## src/rtl/seg_scan_ctrl_pkg.sv

```systemverilog
// Shared types and constants for the seven-segment scan controller.
package seg_scan_ctrl_pkg;

  // Scan FSM states: display off, digit lit, inter-digit blanking gap.
  typedef enum logic [1:0] {StOff, StShow, StGap} scan_state_e;

  // Inactive level of one digit-select line; replicated to NDIG for "all digits off".
  localparam logic SEG_OFF = 1'b1;

endpackage

```

## src/rtl/seg_lzb_mask.sv

```systemverilog
// Per-digit blank vector: forced-blank mask OR leading-zero blanking (digit 0 never lz-blanked).
module seg_lzb_mask
  import seg_scan_ctrl_pkg::*;
#(
  parameter int unsigned NDIG = 8
) (
  input  logic [4*NDIG-1:0] word,
  input  logic [NDIG-1:0]   mask,
  input  logic              lzb_en,
  output logic [NDIG-1:0]   blank
);

  logic zero_above;

  // Walk from the most significant digit down, tracking "this and all higher nibbles are zero".
  always_comb begin
    zero_above = 1'b1;
    blank      = '0;
    for (int i = NDIG - 1; i >= 0; i--) begin
      zero_above = zero_above & (word[4*i +: 4] == 4'd0);
      blank[i]   = mask[i] | (lzb_en & zero_above & (i != 0));
    end
  end

endmodule

```

## src/rtl/seg_scan_ctrl.sv

```systemverilog
// Time-multiplexed seven-segment scan controller with double-buffered display word.
module seg_scan_ctrl
  import seg_scan_ctrl_pkg::*;
#(
  parameter int unsigned NDIG = 8,
  parameter int unsigned DIV  = 50000,
  parameter int unsigned GAP  = 16
) (
  input  logic              clk,
  input  logic              rst_n,
  input  logic              scan_en,
  input  logic              lzb_en,
  input  logic              in_valid,
  output logic              in_ready,
  input  logic [4*NDIG-1:0] in_data,
  input  logic [NDIG-1:0]   in_blank,
  output logic [NDIG-1:0]   dig_sel,
  output logic [3:0]        bcd_x,
  output logic              bcd_en,
  output logic              frame_done
);

  localparam int unsigned IW   = $clog2(NDIG);
  localparam int unsigned CMAX = (DIV > GAP) ? DIV : GAP;
  localparam int unsigned CW   = (CMAX > 1) ? $clog2(CMAX) : 1;

  localparam logic [CW-1:0] DIV_LAST = CW'(DIV - 1);
  localparam logic [CW-1:0] GAP_LAST = CW'((GAP == 0) ? 0 : GAP - 1);
  localparam logic [IW-1:0] IDX_LAST = IW'(NDIG - 1);

  scan_state_e       state_q, state_d;
  logic [IW-1:0]     idx_q, idx_d, idx_next;
  logic [CW-1:0]     cnt_q, cnt_d;
  logic [4*NDIG-1:0] act_data_q, pend_data_q;
  logic [NDIG-1:0]   act_mask_q, pend_mask_q;
  logic              pend_q;

  logic              show_end, gap_end, slot_end;
  logic              accept, commit;
  logic [NDIG-1:0]   blank;

  seg_lzb_mask #(
    .NDIG (NDIG)
  ) u_lzb (
    .word   (act_data_q),
    .mask   (act_mask_q),
    .lzb_en (lzb_en),
    .blank  (blank)
  );

  // Slot boundaries and handshake decode.
  always_comb begin
    show_end   = (state_q == StShow) && (cnt_q == DIV_LAST);
    gap_end    = (state_q == StGap) && (cnt_q == GAP_LAST);
    slot_end   = (GAP == 0) ? show_end : gap_end;
    frame_done = slot_end && (idx_q == IDX_LAST);
    idx_next   = (idx_q == IDX_LAST) ? '0 : idx_q + IW'(1);
    in_ready   = !pend_q;
    accept     = in_valid && !pend_q;
    commit     = pend_q && (frame_done || (state_q == StOff));
  end

  // Next-state logic; scan_en low overrides every other transition.
  always_comb begin
    state_d = state_q;
    idx_d   = idx_q;
    cnt_d   = cnt_q;
    unique case (state_q)
      StOff: begin
        state_d = StShow;
        idx_d   = '0;
        cnt_d   = '0;
      end
      StShow: begin
        if (show_end) begin
          cnt_d = '0;
          if (GAP == 0) begin
            idx_d = idx_next;
          end else begin
            state_d = StGap;
          end
        end else begin
          cnt_d = cnt_q + CW'(1);
        end
      end
      StGap: begin
        if (gap_end) begin
          state_d = StShow;
          idx_d   = idx_next;
          cnt_d   = '0;
        end else begin
          cnt_d = cnt_q + CW'(1);
        end
      end
      default: begin
        state_d = StOff;
        idx_d   = '0;
        cnt_d   = '0;
      end
    endcase
    if (!scan_en) begin
      state_d = StOff;
      idx_d   = '0;
      cnt_d   = '0;
    end
  end

  // FSM state, digit index and dwell counter.
  always_ff @(posedge clk or negedge rst_n) begin
    if (!rst_n) begin
      state_q <= StOff;
      idx_q   <= '0;
      cnt_q   <= '0;
    end else begin
      state_q <= state_d;
      idx_q   <= idx_d;
      cnt_q   <= cnt_d;
    end
  end

  // Pending/active double buffer; accept and commit are mutually exclusive via pend_q.
  always_ff @(posedge clk or negedge rst_n) begin
    if (!rst_n) begin
      pend_q      <= 1'b0;
      pend_data_q <= '0;
      pend_mask_q <= '0;
      act_data_q  <= '0;
      act_mask_q  <= '0;
    end else if (accept) begin
      pend_q      <= 1'b1;
      pend_data_q <= in_data;
      pend_mask_q <= in_blank;
    end else if (commit) begin
      pend_q     <= 1'b0;
      act_data_q <= pend_data_q;
      act_mask_q <= pend_mask_q;
    end
  end

  // Display outputs, decoded from registers only.
  always_comb begin
    dig_sel = {NDIG{SEG_OFF}};
    bcd_x   = 4'd0;
    bcd_en  = 1'b0;
    if (state_q == StShow) begin
      dig_sel[idx_q] = ~SEG_OFF;
      bcd_x          = act_data_q[4*idx_q +: 4];
      bcd_en         = !blank[idx_q];
    end
  end

endmodule

```

## config.mk

```make
export PLATFORM = ihp-sg13g2
export DESIGN_NAME = seg_scan_ctrl
export DESIGN_NICKNAME = d
export VERILOG_FILES = /design/src/rtl/seg_scan_ctrl_pkg.sv /design/src/rtl/seg_lzb_mask.sv /design/src/rtl/seg_scan_ctrl.sv
export SDC_FILE = /design/constraint.sdc
export NUM_CORES = 1
export LEC_CHECK = 0
export ABC_CLOCK_PERIOD_IN_PS = 1300
export BUFFER_PORTS_ARGS = -buffer_cell sg13g2_buf_2
export CORE_MARGIN = 22
export CORE_UTILIZATION = 45
export CTS_BUF_LIST = sg13g2_buf_8 sg13g2_buf_16
export DETAILED_ROUTE_END_ITERATION = 8
export PLACE_DENSITY = 0.69
export SETUP_SLACK_MARGIN = 0.3
export SKIP_CTS_REPAIR_TIMING = 1
export SLEW_MARGIN = 20
export SYNTH_ARGS = -nofsm -noshare
export SYNTH_HDL_FRONTEND = slang
export SYNTH_SLANG_ARGS = --single-unit
```

## constraint.sdc

```tcl
create_clock -name clk -period 1.3 [get_ports clk]
set_clock_uncertainty 0.1 [all_clocks]
set_input_delay 0.26 -clock clk [delete_from_list [all_inputs] [get_ports clk]]
set_output_delay 0.26 -clock clk [all_outputs]
set_load 0.03 [all_outputs]
```

==> impl_metrics.yaml, run 1 <==
outcome:
  outcome: "finished with violations"
  failed_checks: "max-fanout violations, negative setup slack"
cells_and_area:
  nNetsFinal: 599
  seqCellArea_mm2: 0.00502
  multiInputGateArea_mm2: 0.00348
  areaGrowthSynthToFinish_pct: 32.6
  final_layout_size_suffix_gt1_frac: 0.316
  antenna_cells: 0
  fillers: 883
  final_util: 0.611
global_route:
  antenna_found_initial: 0
  grt_use_total: 0.0630
  grt_overflow_total: 0
  grt_pass1_vias: 3685
  grt_pass1_wl_um: 24100
  grt_max_degree: 17
synth:
  synth_area_mm2: 0.00873
  yosysMostFrequentCell: "dfrbpq_1"
  ys_warn_count: 1
  synth_top_area_share: 0.572
  syn_nets: 423
  syn_area_per_cell_um2: 23.1
  yosys.cell_types.count: 34
  ys_seq_area_frac: 0.572
  yosys-top-cells-count: "102 x dfrbpq_1, 80 x mux2_1, 25 x nor2_1"
  synth_area_leaders: "dfrbpq_1 57%, mux2_1 17%, mux4_1 3.5%, buf_16 2.6%, nor2_1 2.1%"
  synth-seq-cells: 102
  synthCells: 378
  synth_top_cell_by_area: "dfrbpq_1"
  dominantRegCellSynth: "dfrbpq_1"
critical_path:
  crit_chain: "nor4_1 -> buf_2 -> buf_1 -> nand3_1 -> a221oi_1 -> nor4_2 -> buf_2"
  startpoint: "act_data_q[17]"
  worst-setup-path-type: "flip-flop to primary output"
  worstReg2RegStart: "cnt_q[13]"
  cp-start-kind: "flip-flop"
  required_ns: 0.94
  arrival_ns: 1.45
  slowest_delay_ns: 0.22
  cp_max_fo: 2
  cpMaxStageDelayCell: "nor4_1"
  path_common_cell: "buf_2"
  worst_setup_path_end_kind: "primary output"
floorplan:
  fp.dieArea_mm2: 0.0336
  rows: 36
  core-area_mm2: 0.0189
  die_y_um: 183
  tap_cells: 0
  io_pins: 60
  die_w_um: 183
  initial_core_util: 0.461
power_and_ir_drop:
  clkPwrFrac: 0.217
  p_leak_nw: 571
  ir_drop_v: 0.0158
  total_power_mw: 12.9
  power_density_mw_per_mm2: 1120
  p_seq_frac: 0.512
  intPower_mw: 10.2
  sw_frac_of_total: 0.208
  p_sw_mw: 2.69
  p_comb_frac: 0.271
sta:
  slew_violations: 0
  period_share: 1.39
  fin_ws_ns: -0.510
  fin_crit_ns: 1.81
  tightestPinTransition_ns: 0.271
  finalHoldViolCount: 0
  setup_tns_ns: -4.27
  drv_fanout: 1
  max_freq_ghz: 0.553
  finalSetupViolCount: 51
  grt_setup_unrepaired: "yes"
  maxSlewHeadroom: 0.892
placed_design:
  port_buffers: 59
  place.gp.congestion: 0.505
  post-dp-hpwl_um: 12300
cts:
  clock-root-buffer: "buf_8"
  cts.sinks: 102
  cts-buffers-inserted: 17
  cts_max_level: 4
  clk_pin_slew_worst_paths_ns: 0.03
  tritoncts: "done"
  cts.path.max_buffers: 2
  clk_latency_ns: 0.30
routing:
  first_pass_iters: 4
  drt_iter0_markers: 138
  routed_wl_um: 16000
  vias: 3357
  drc_errors: 0
  wl_per_cell_um: 28.2
  ant_nets: 0
  vias_per_cell: 5.92
hold_path:
  hold_class: "input port to flip-flop"
  hold_start: "in_data[13]"
run:
  drv_cap: 0
-- power by group through the flow --
stage	combinational [mW]	sequential [mW]	clock [mW]
floorplan	2.21	6.44	0
CTS	2.85	6.60	2.84
global route	3.72	6.73	2.97
detailed placement	2.82	6.63	0
finish	3.50	6.62	2.81
global placement	2.78	6.60	0
-- cell usage in the layout (no fill, tap or decap), types with 2 or more instances in the layout --
cell,netlist,final
nand2_1,20,13
and2_2,0,2
or2_1,3,3
nor4_2,2,7
and4_1,3,2
nand4_1,6,6
inv_2,0,3
mux2_1,80,80
buf_4,1,12
a21oi_1,11,7
mux4_1,8,8
nor3_2,0,5
nor2_1,25,13
buf_1,15,78
nor4_1,10,5
xor2_1,7,7
o21ai_1,7,7
nand2_2,1,8
buf_16,5,25
a21oi_2,0,4
xnor2_1,9,9
and3_1,2,2
buf_2,4,64
and2_1,5,3
buf_8,1,21
nor2b_2,0,3
dfrbpq_1,102,92
nor2_2,0,12
inv_1,7,19
nor3_1,7,2
nand2b_1,10,10
nor2b_1,6,3
dfrbpq_2,0,10
nand3_1,14,14
-- logic make-up after synthesis --
group,share of synthesized area
and+or+nand+nor,0.123
DFF,0.572
muxes,0.203
buffers and inverters,0.0513
AOI/OAI and AO/OA,0.0235
xor gates and xnor gates,0.0266
-- sequential cells by signal (all words and copies together) (netlist names) --
| name | flops |
|---|---|
| pend_mask_q | 8 |
| pend_data_q | 32 |
| cnt_q | 16 |
| act_mask_q | 8 |
| state_q | 2 |
| pend_q | 1 |
| idx_q | 3 |
| act_data_q | 32 |
-- final timing paths --
path                            slack (ns)  cells past startpoint         endpoint
worst max-delay path                 -0.51                      7           bcd_en
worst min-delay path                  0.05                      2  pend_data_q[13]
worst max register to register       -0.09                      7    act_data_q[8]
worst min register to register        0.21                      1   act_data_q[16]
max in group asynchronous             0.62                      3   pend_mask_q[6]
min in group asynchronous             0.10                      1   pend_data_q[2]
-- critical path, delay by kind of cell (launching register included) --
| family | cells | cell delay [ns] |
|---|---|---|
| AOI/OAI and AO/OA | 1 | 0.21 |
| buffers and inverters | 3 | 0.35 |
| and+or+nand+nor | 3 | 0.40 |
| DFF | 1 | 0.19 |
-- layout make-up --
cell class                 instances  share of cell area
clock buffer                      17              0.0647
clock inverter                    15             0.00705
inverter                           7             0.00376
multi-input combinational        243               0.301
sequential                       102               0.433
timing repair buffer             183               0.190
-- metal layers --
layer | global-route usage | vias up | wire, µm
Metal5 | 0 | - | 0
Metal2 | 0.163 | 1510 | 9250
Metal1 | - | 1795 | -
Metal3 | 0.0970 | 52 | 6500
Metal4 | 0 | 0 | 239
-- per-stage QoR --
stage	hold WS, ns	setup slack [ns]	instances	area, µm²
5_1_grt	0.0184	-0.620	567	11600
4_1_cts	0.0306	-0.570	557	10800
2_1_floorplan	0.159	-0.0101	378	9030
3_3_place_gp	0.210	-0.208	525	10000
6_report	0.0513	-0.510	567	11600
3_5_place_dp	0.209	-0.244	525	10000
Note: power is estimated with default switching activity, not from simulation.
==> run 2, diff against run 1 <==
- CORE_ASPECT_RATIO: unset -> 0.75
- GPL_ROUTABILITY_DRIVEN: unset -> 0
- GPL_TIMING_DRIVEN: unset -> 0
==> run 2 against run 1 <==
  * The flow still finishes with violations (max-fanout violations, negative setup slack)
  * Critical path depth shrank 1
  * Count of clock-buffer cells in the layout is the same
  * Power grew 5.2%
  * Combinational power grew 16%
  * Die area grew 0.38%
  * Core utilization grew 4.6 points
  * Sequential power grew 1%
  * Non-clock buffer count shrank 21
  * Critical path type unchanged
==> impl_metrics.yaml, run 2 (same netlist as run 1, synthesis figures left out) <==
cells_and_area:
  final_common_cell: "dfrbpq_1"
  reg_top3: "act_data_q x32, pend_data_q x32, cnt_q x16"
  fillers: 779
  mostFrequentLayoutCells: "87 x dfrbpq_1, 80 x mux2_1, 58 x buf_2"
  antenna_cells: 0
  areaGrowthSynthToFinish_pct: 41.4
  final_layout_size_suffix_gt1_frac: 0.370
  nNetsFinal: 578
hold_path:
  hold_start: "in_data[28]"
  min_delay_path_depth: 2
  holdPathEnd: "pend_data_q[28]"
  hold_class: "input port to flip-flop"
routing:
  routed_wl_um: 17200
  wl_per_cell_um: 31.5
  ant_nets: 0
  drt_iter0_markers: 150
  wirelength_metal2_um: 9140
  vias: 3362
  route.metal4.wl_um: 318
  dr_wl_metal3_um: 7720
  drc_errors: 0
  first_pass_iters: 4
  vias_per_cell: 6.16
placed_design:
  place_ws_ns: -0.470
  post-dp-hpwl_um: 12200
  port_buffers: 58
cts:
  tritoncts: "done"
  cts.sinks: 102
  clk_pin_slew_worst_paths_ns: 0.03
  cts_max_level: 4
  clk_latency_ns: 0.30
  cts-buffers-inserted: 17
  clock-root-buffer: "buf_8"
  cts.path.max_buffers: 2
floorplan:
  core-area_mm2: 0.0188
  tap_cells: 0
  die_y_um: 165
  rows: 31
  fp.dieArea_mm2: 0.0337
  initial_core_util: 0.465
  die_w_um: 205
  io_pins: 60
sta:
  finalHoldViolCount: 0
  fin_ws_ns: -0.501
  grt_setup_unrepaired: "yes"
  drv_fanout: 1
  slew_violations: 0
  finalSetupViolCount: 55
  max_freq_ghz: 0.555
  period_share: 1.39
  fin_crit_ns: 1.80
  tightestPinTransition_ns: 0.251
  setup_tns_ns: -10.81
  maxSlewHeadroom: 0.900
critical_path:
  crit_family: "simple AND/OR/NAND/NOR gates"
  required_ns: 0.94
  crit_chain: "nor4_2 -> and4_1 -> a21oi_1 -> nor3_1 -> nor4_2 -> buf_2"
  worst-setup-path-type: "flip-flop to primary output"
  arrival_ns: 1.44
  slowest_delay_ns: 0.26
  path_common_cell: "nor4_2"
  r2r_cells: 11
  cp_max_fo: 4
  worst_setup_path_end_kind: "primary output"
  timing.rr.end: "act_data_q[5]"
  path_buf_inv: 1
  cp-start-kind: "flip-flop"
  worstReg2RegStart: "cnt_q[8]"
  ff2ff_setup_slack_ns: -0.27
  cpMaxStageDelayCell: "nor4_2"
global_route:
  grt_overflow_total: 0
  antenna_found_initial: 0
  grt_pass1_wl_um: 23800
  grt_pass1_vias: 3535
  grt_use_total: 0.0643
  grt_max_degree: 17
run:
  drv_cap: 0
power_and_ir_drop:
  ir_drop_v: 0.00911
  power_density_mw_per_mm2: 1100
  p_leak_nw: 548
outcome:
  failed_checks: "max-fanout violations, negative setup slack"
  outcome: "finished with violations"
==> run 2: metrics by stage <==
stage	power, mW	cell area [µm²]	hold WS, ns	util	cells
floorplan	8.65	9030	0.159	-	378
global placement	9.28	9550	0.170	0.508	436
detailed placement	9.40	9790	0.176	0.521	469
CTS	12.2	10600	0.0284	0.565	501
global route	14.1	12300	0.00989	0.657	546
finish	13.6	12300	0.0480	0.657	546
==> run 2: power breakdown <==
group | switching (mW) | total (mW) | internal (mW)
Combinational | 1.23 | 4.07 | 2.84
Clock | 0.950 | 2.83 | 1.88
Sequential | 0.614 | 6.71 | 6.09
==> run 2: worst max path at each step <==
stage / startpoint / endpoint / slack [ns] / cells past startpoint
3_3_place_gp: rst_n / cnt_q[12] / -0.53 / 1
4_1_cts: idx_q[0] / bcd_x[0] / -0.81 / 9
6_report: act_data_q[22] / bcd_en / -0.50 / 6
3_5_place_dp: idx_q[0] / bcd_x[0] / -0.47 / 9
2_1_floorplan: cnt_q[0] / act_data_q[29] / -0.01 / 8
5_1_grt: act_data_q[27] / bcd_en / -0.60 / 7
==> run 2: layer usage <==
metal | up-vias | global-route usage | share of wire
Metal1 | 1748 | - | -
Metal4 | 0 | 0 | 0.019
Metal2 | 1563 | 0.152 | 0.53
Metal3 | 51 | 0.110 | 0.45
Metal5 | - | 0 | 0
==> run 2: cell type report <==
type	instances	area (µm²)	area share
Sequential cell	102	5020	0.407
Multi-Input combinational cell	243	3530	0.286
Timing Repair Buffer	136	2130	0.173
Buffer	26	793	0.0642
Clock buffer	17	749	0.0607
Clock inverter	15	81.6	0.00661
Inverter	7	39.9	0.00323
==> run 3, diff against run 2 <==
- ABC_CLOCK_PERIOD_IN_PS: 1300 -> 1750
- PLACE_DENSITY: 0.69 -> 0.66
- SKIP_LAST_GASP: unset -> 1
- clock period: 1.3 -> 1.75 ns (I/O delays scaled with it)
==> run 3 against run 2 <==
  * The run still ends with max-fanout violations, negative setup slack unresolved
  * Core utilization down 3.4 points
  * Combinational power shrank 39%
  * Die area unchanged
  * Power decreased by 30%
  * Setup slack better by 0.36 ns
  * Wire length is 4.1% lower
  * Final cell count decreased by 0.55%
  * Critical path type unchanged
  * Largest cell class unchanged
  * Highest routed layer is now Metal5
==> impl_metrics.yaml, run 3 (same netlist as run 1, synthesis figures left out) <==
critical_path:
  worstReg2RegStart: "cnt_q[0]"
  ff2ff_setup_slack_ns: 0.25
  cp.depth: 8
  cpMaxStageDelayCell: "dfrbpq_1"
  required_ns: 1.30
  arrival_ns: 1.44
  slowest_delay_ns: 0.23
  cp-start-kind: "flip-flop"
  path_buf_inv: 3
  crit_family: "simple AND/OR/NAND/NOR gates"
  crit_chain: "nor4_2 -> and3_1 -> buf_8 -> buf_2 -> nor3_1 -> o21ai_1 -> nor4_2 -> buf_2"
  worst_setup_path_end_kind: "primary output"
  r2r_cells: 9
  cp_max_fo: 4
  worst-setup-path-type: "flip-flop to primary output"
  startpoint: "act_data_q[26]"
global_route:
  grt_pass1_vias: 3516
  use_metal3: 0.114
  grt_use_total: 0.0632
  grtUsagemetal2: 0.142
  antenna_found_initial: 0
  grt_pass1_wl_um: 23400
  grt_overflow_total: 0
  grt-busiest-layer: "Metal2"
  gr-usage-metal4: 0
  grt_max_degree: 17
routing:
  vias_per_cell: 6.21
  ant_nets: 0
  wl_per_cell_um: 30.3
  first_pass_iters: 4
  drt_iter0_markers: 180
  vias: 3371
  routed_wl_um: 16500
  drc_errors: 0
power_and_ir_drop:
  power_density_mw_per_mm2: 817
  p_leak_nw: 562
  ir_drop_v: 0.00667
hold_path:
  hold_class: "input port to flip-flop"
  min_delay_path_depth: 2
  hold_start: "in_blank[6]"
cells_and_area:
  fillers: 864
  final_util: 0.623
  areaGrowthSynthToFinish_pct: 34.0
  final_common_cell: "dfrbpq_1"
  mostFrequentLayoutCells: "89 x dfrbpq_1, 80 x mux2_1, 61 x buf_1"
  final_layout_size_suffix_gt1_frac: 0.306
  antenna_cells: 0
  reg_top3: "act_data_q x32, pend_data_q x32, cnt_q x16"
  instances_no_fill: 543
  final_cell_area_mm2: 0.0117
  nNetsFinal: 580
floorplan:
  fp.dieArea_mm2: 0.0337
  rows: 31
  die_w_um: 205
  tap_cells: 0
  core-area_mm2: 0.0188
  die_y_um: 165
  initial_core_util: 0.465
  io_pins: 60
sta:
  setup_tns_ns: -0.136
  period_share: 1.08
  finalHoldViolCount: 0
  finalSetupViolCount: 1
  holdWs_ns: 0.138
  drv_fanout: 1
  fin_crit_ns: 1.89
  grt_setup_unrepaired: "yes"
  slew_violations: 0
  fin_ws_ns: -0.136
  max_freq_ghz: 0.530
  tightestPinTransition_ns: 0.261
  maxSlewHeadroom: 0.896
cts:
  cts.path.max_buffers: 2
  cts-buffers-inserted: 17
  tritoncts: "done"
  cts_max_level: 4
  cts.sinks: 102
  clock-root-buffer: "buf_8"
  clk_latency_ns: 0.30
  clk_pin_slew_worst_paths_ns: 0.03
placed_design:
  port_buffers: 58
  post-dp-hpwl_um: 11900
  placed_cells: 470
  placed_area_mm2: 0.00952
outcome:
  outcome: "finished with violations"
  failed_checks: "max-fanout violations, negative setup slack"
run:
  drv_cap: 0
-- run 3: cell types whose count changed in the layout (fill, tap and decap cells not counted), moves of 2 or more --
cell	delta
buf_16	-13
inv_1	-4
buf_4	-3
dfrbpq_2	-2
dfrbpq_1	+2
buf_1	+19
buf_8	-2
nor4_2	-3
nor2_2	-13
nor4_1	+3
nor2_1	+13
-- run 3: power breakdown --
part	switching, mW	internal, mW
Combinational	0.804	1.69
Sequential	0.462	4.52
Clock	0.692	1.39
-- run 3: final cells by class --
| class | instances | area, µm² | share of cell area |
|---|---|---|---|
| plain buffers | 26 | 613 | 0.0524 |
| clock buffers | 17 | 749 | 0.0640 |
| clock inverters | 10 | 54.4 | 0.00465 |
| inverters | 7 | 38.1 | 0.00326 |
| multi-input cells | 243 | 3450 | 0.294 |
| flip-flops and latches | 102 | 5020 | 0.429 |
| repair buffers | 138 | 1780 | 0.152 |
-- run 3: path summary, 6_finish.rpt --
check,to
worst max-delay path,bcd_en
worst min-delay path,pend_mask_q[6]
worst max register to register,idx_q[2]
worst min register to register,act_data_q[27]
max in group asynchronous,act_data_q[8]
min in group asynchronous,pend_mask_q[6]
-- run 3: metal layers --
layer,wire length (µm),part of all wire,up-vias
Metal1,-,-,1750
Metal2,8130,0.49,1553
Metal3,7940,0.48,66
Metal4,389,0.024,2
Metal5,11,0.00067,-
-- run 3: per-stage QoR --
stage | setup WS, ns | power (mW)
2_1_floorplan | 0.285 | 6.38
5_1_grt | -0.236 | 9.91
6_report | -0.136 | 9.56
3_5_place_dp | -0.104 | 6.93
4_1_cts | -0.442 | 9.02
3_3_place_gp | -0.171 | 6.85
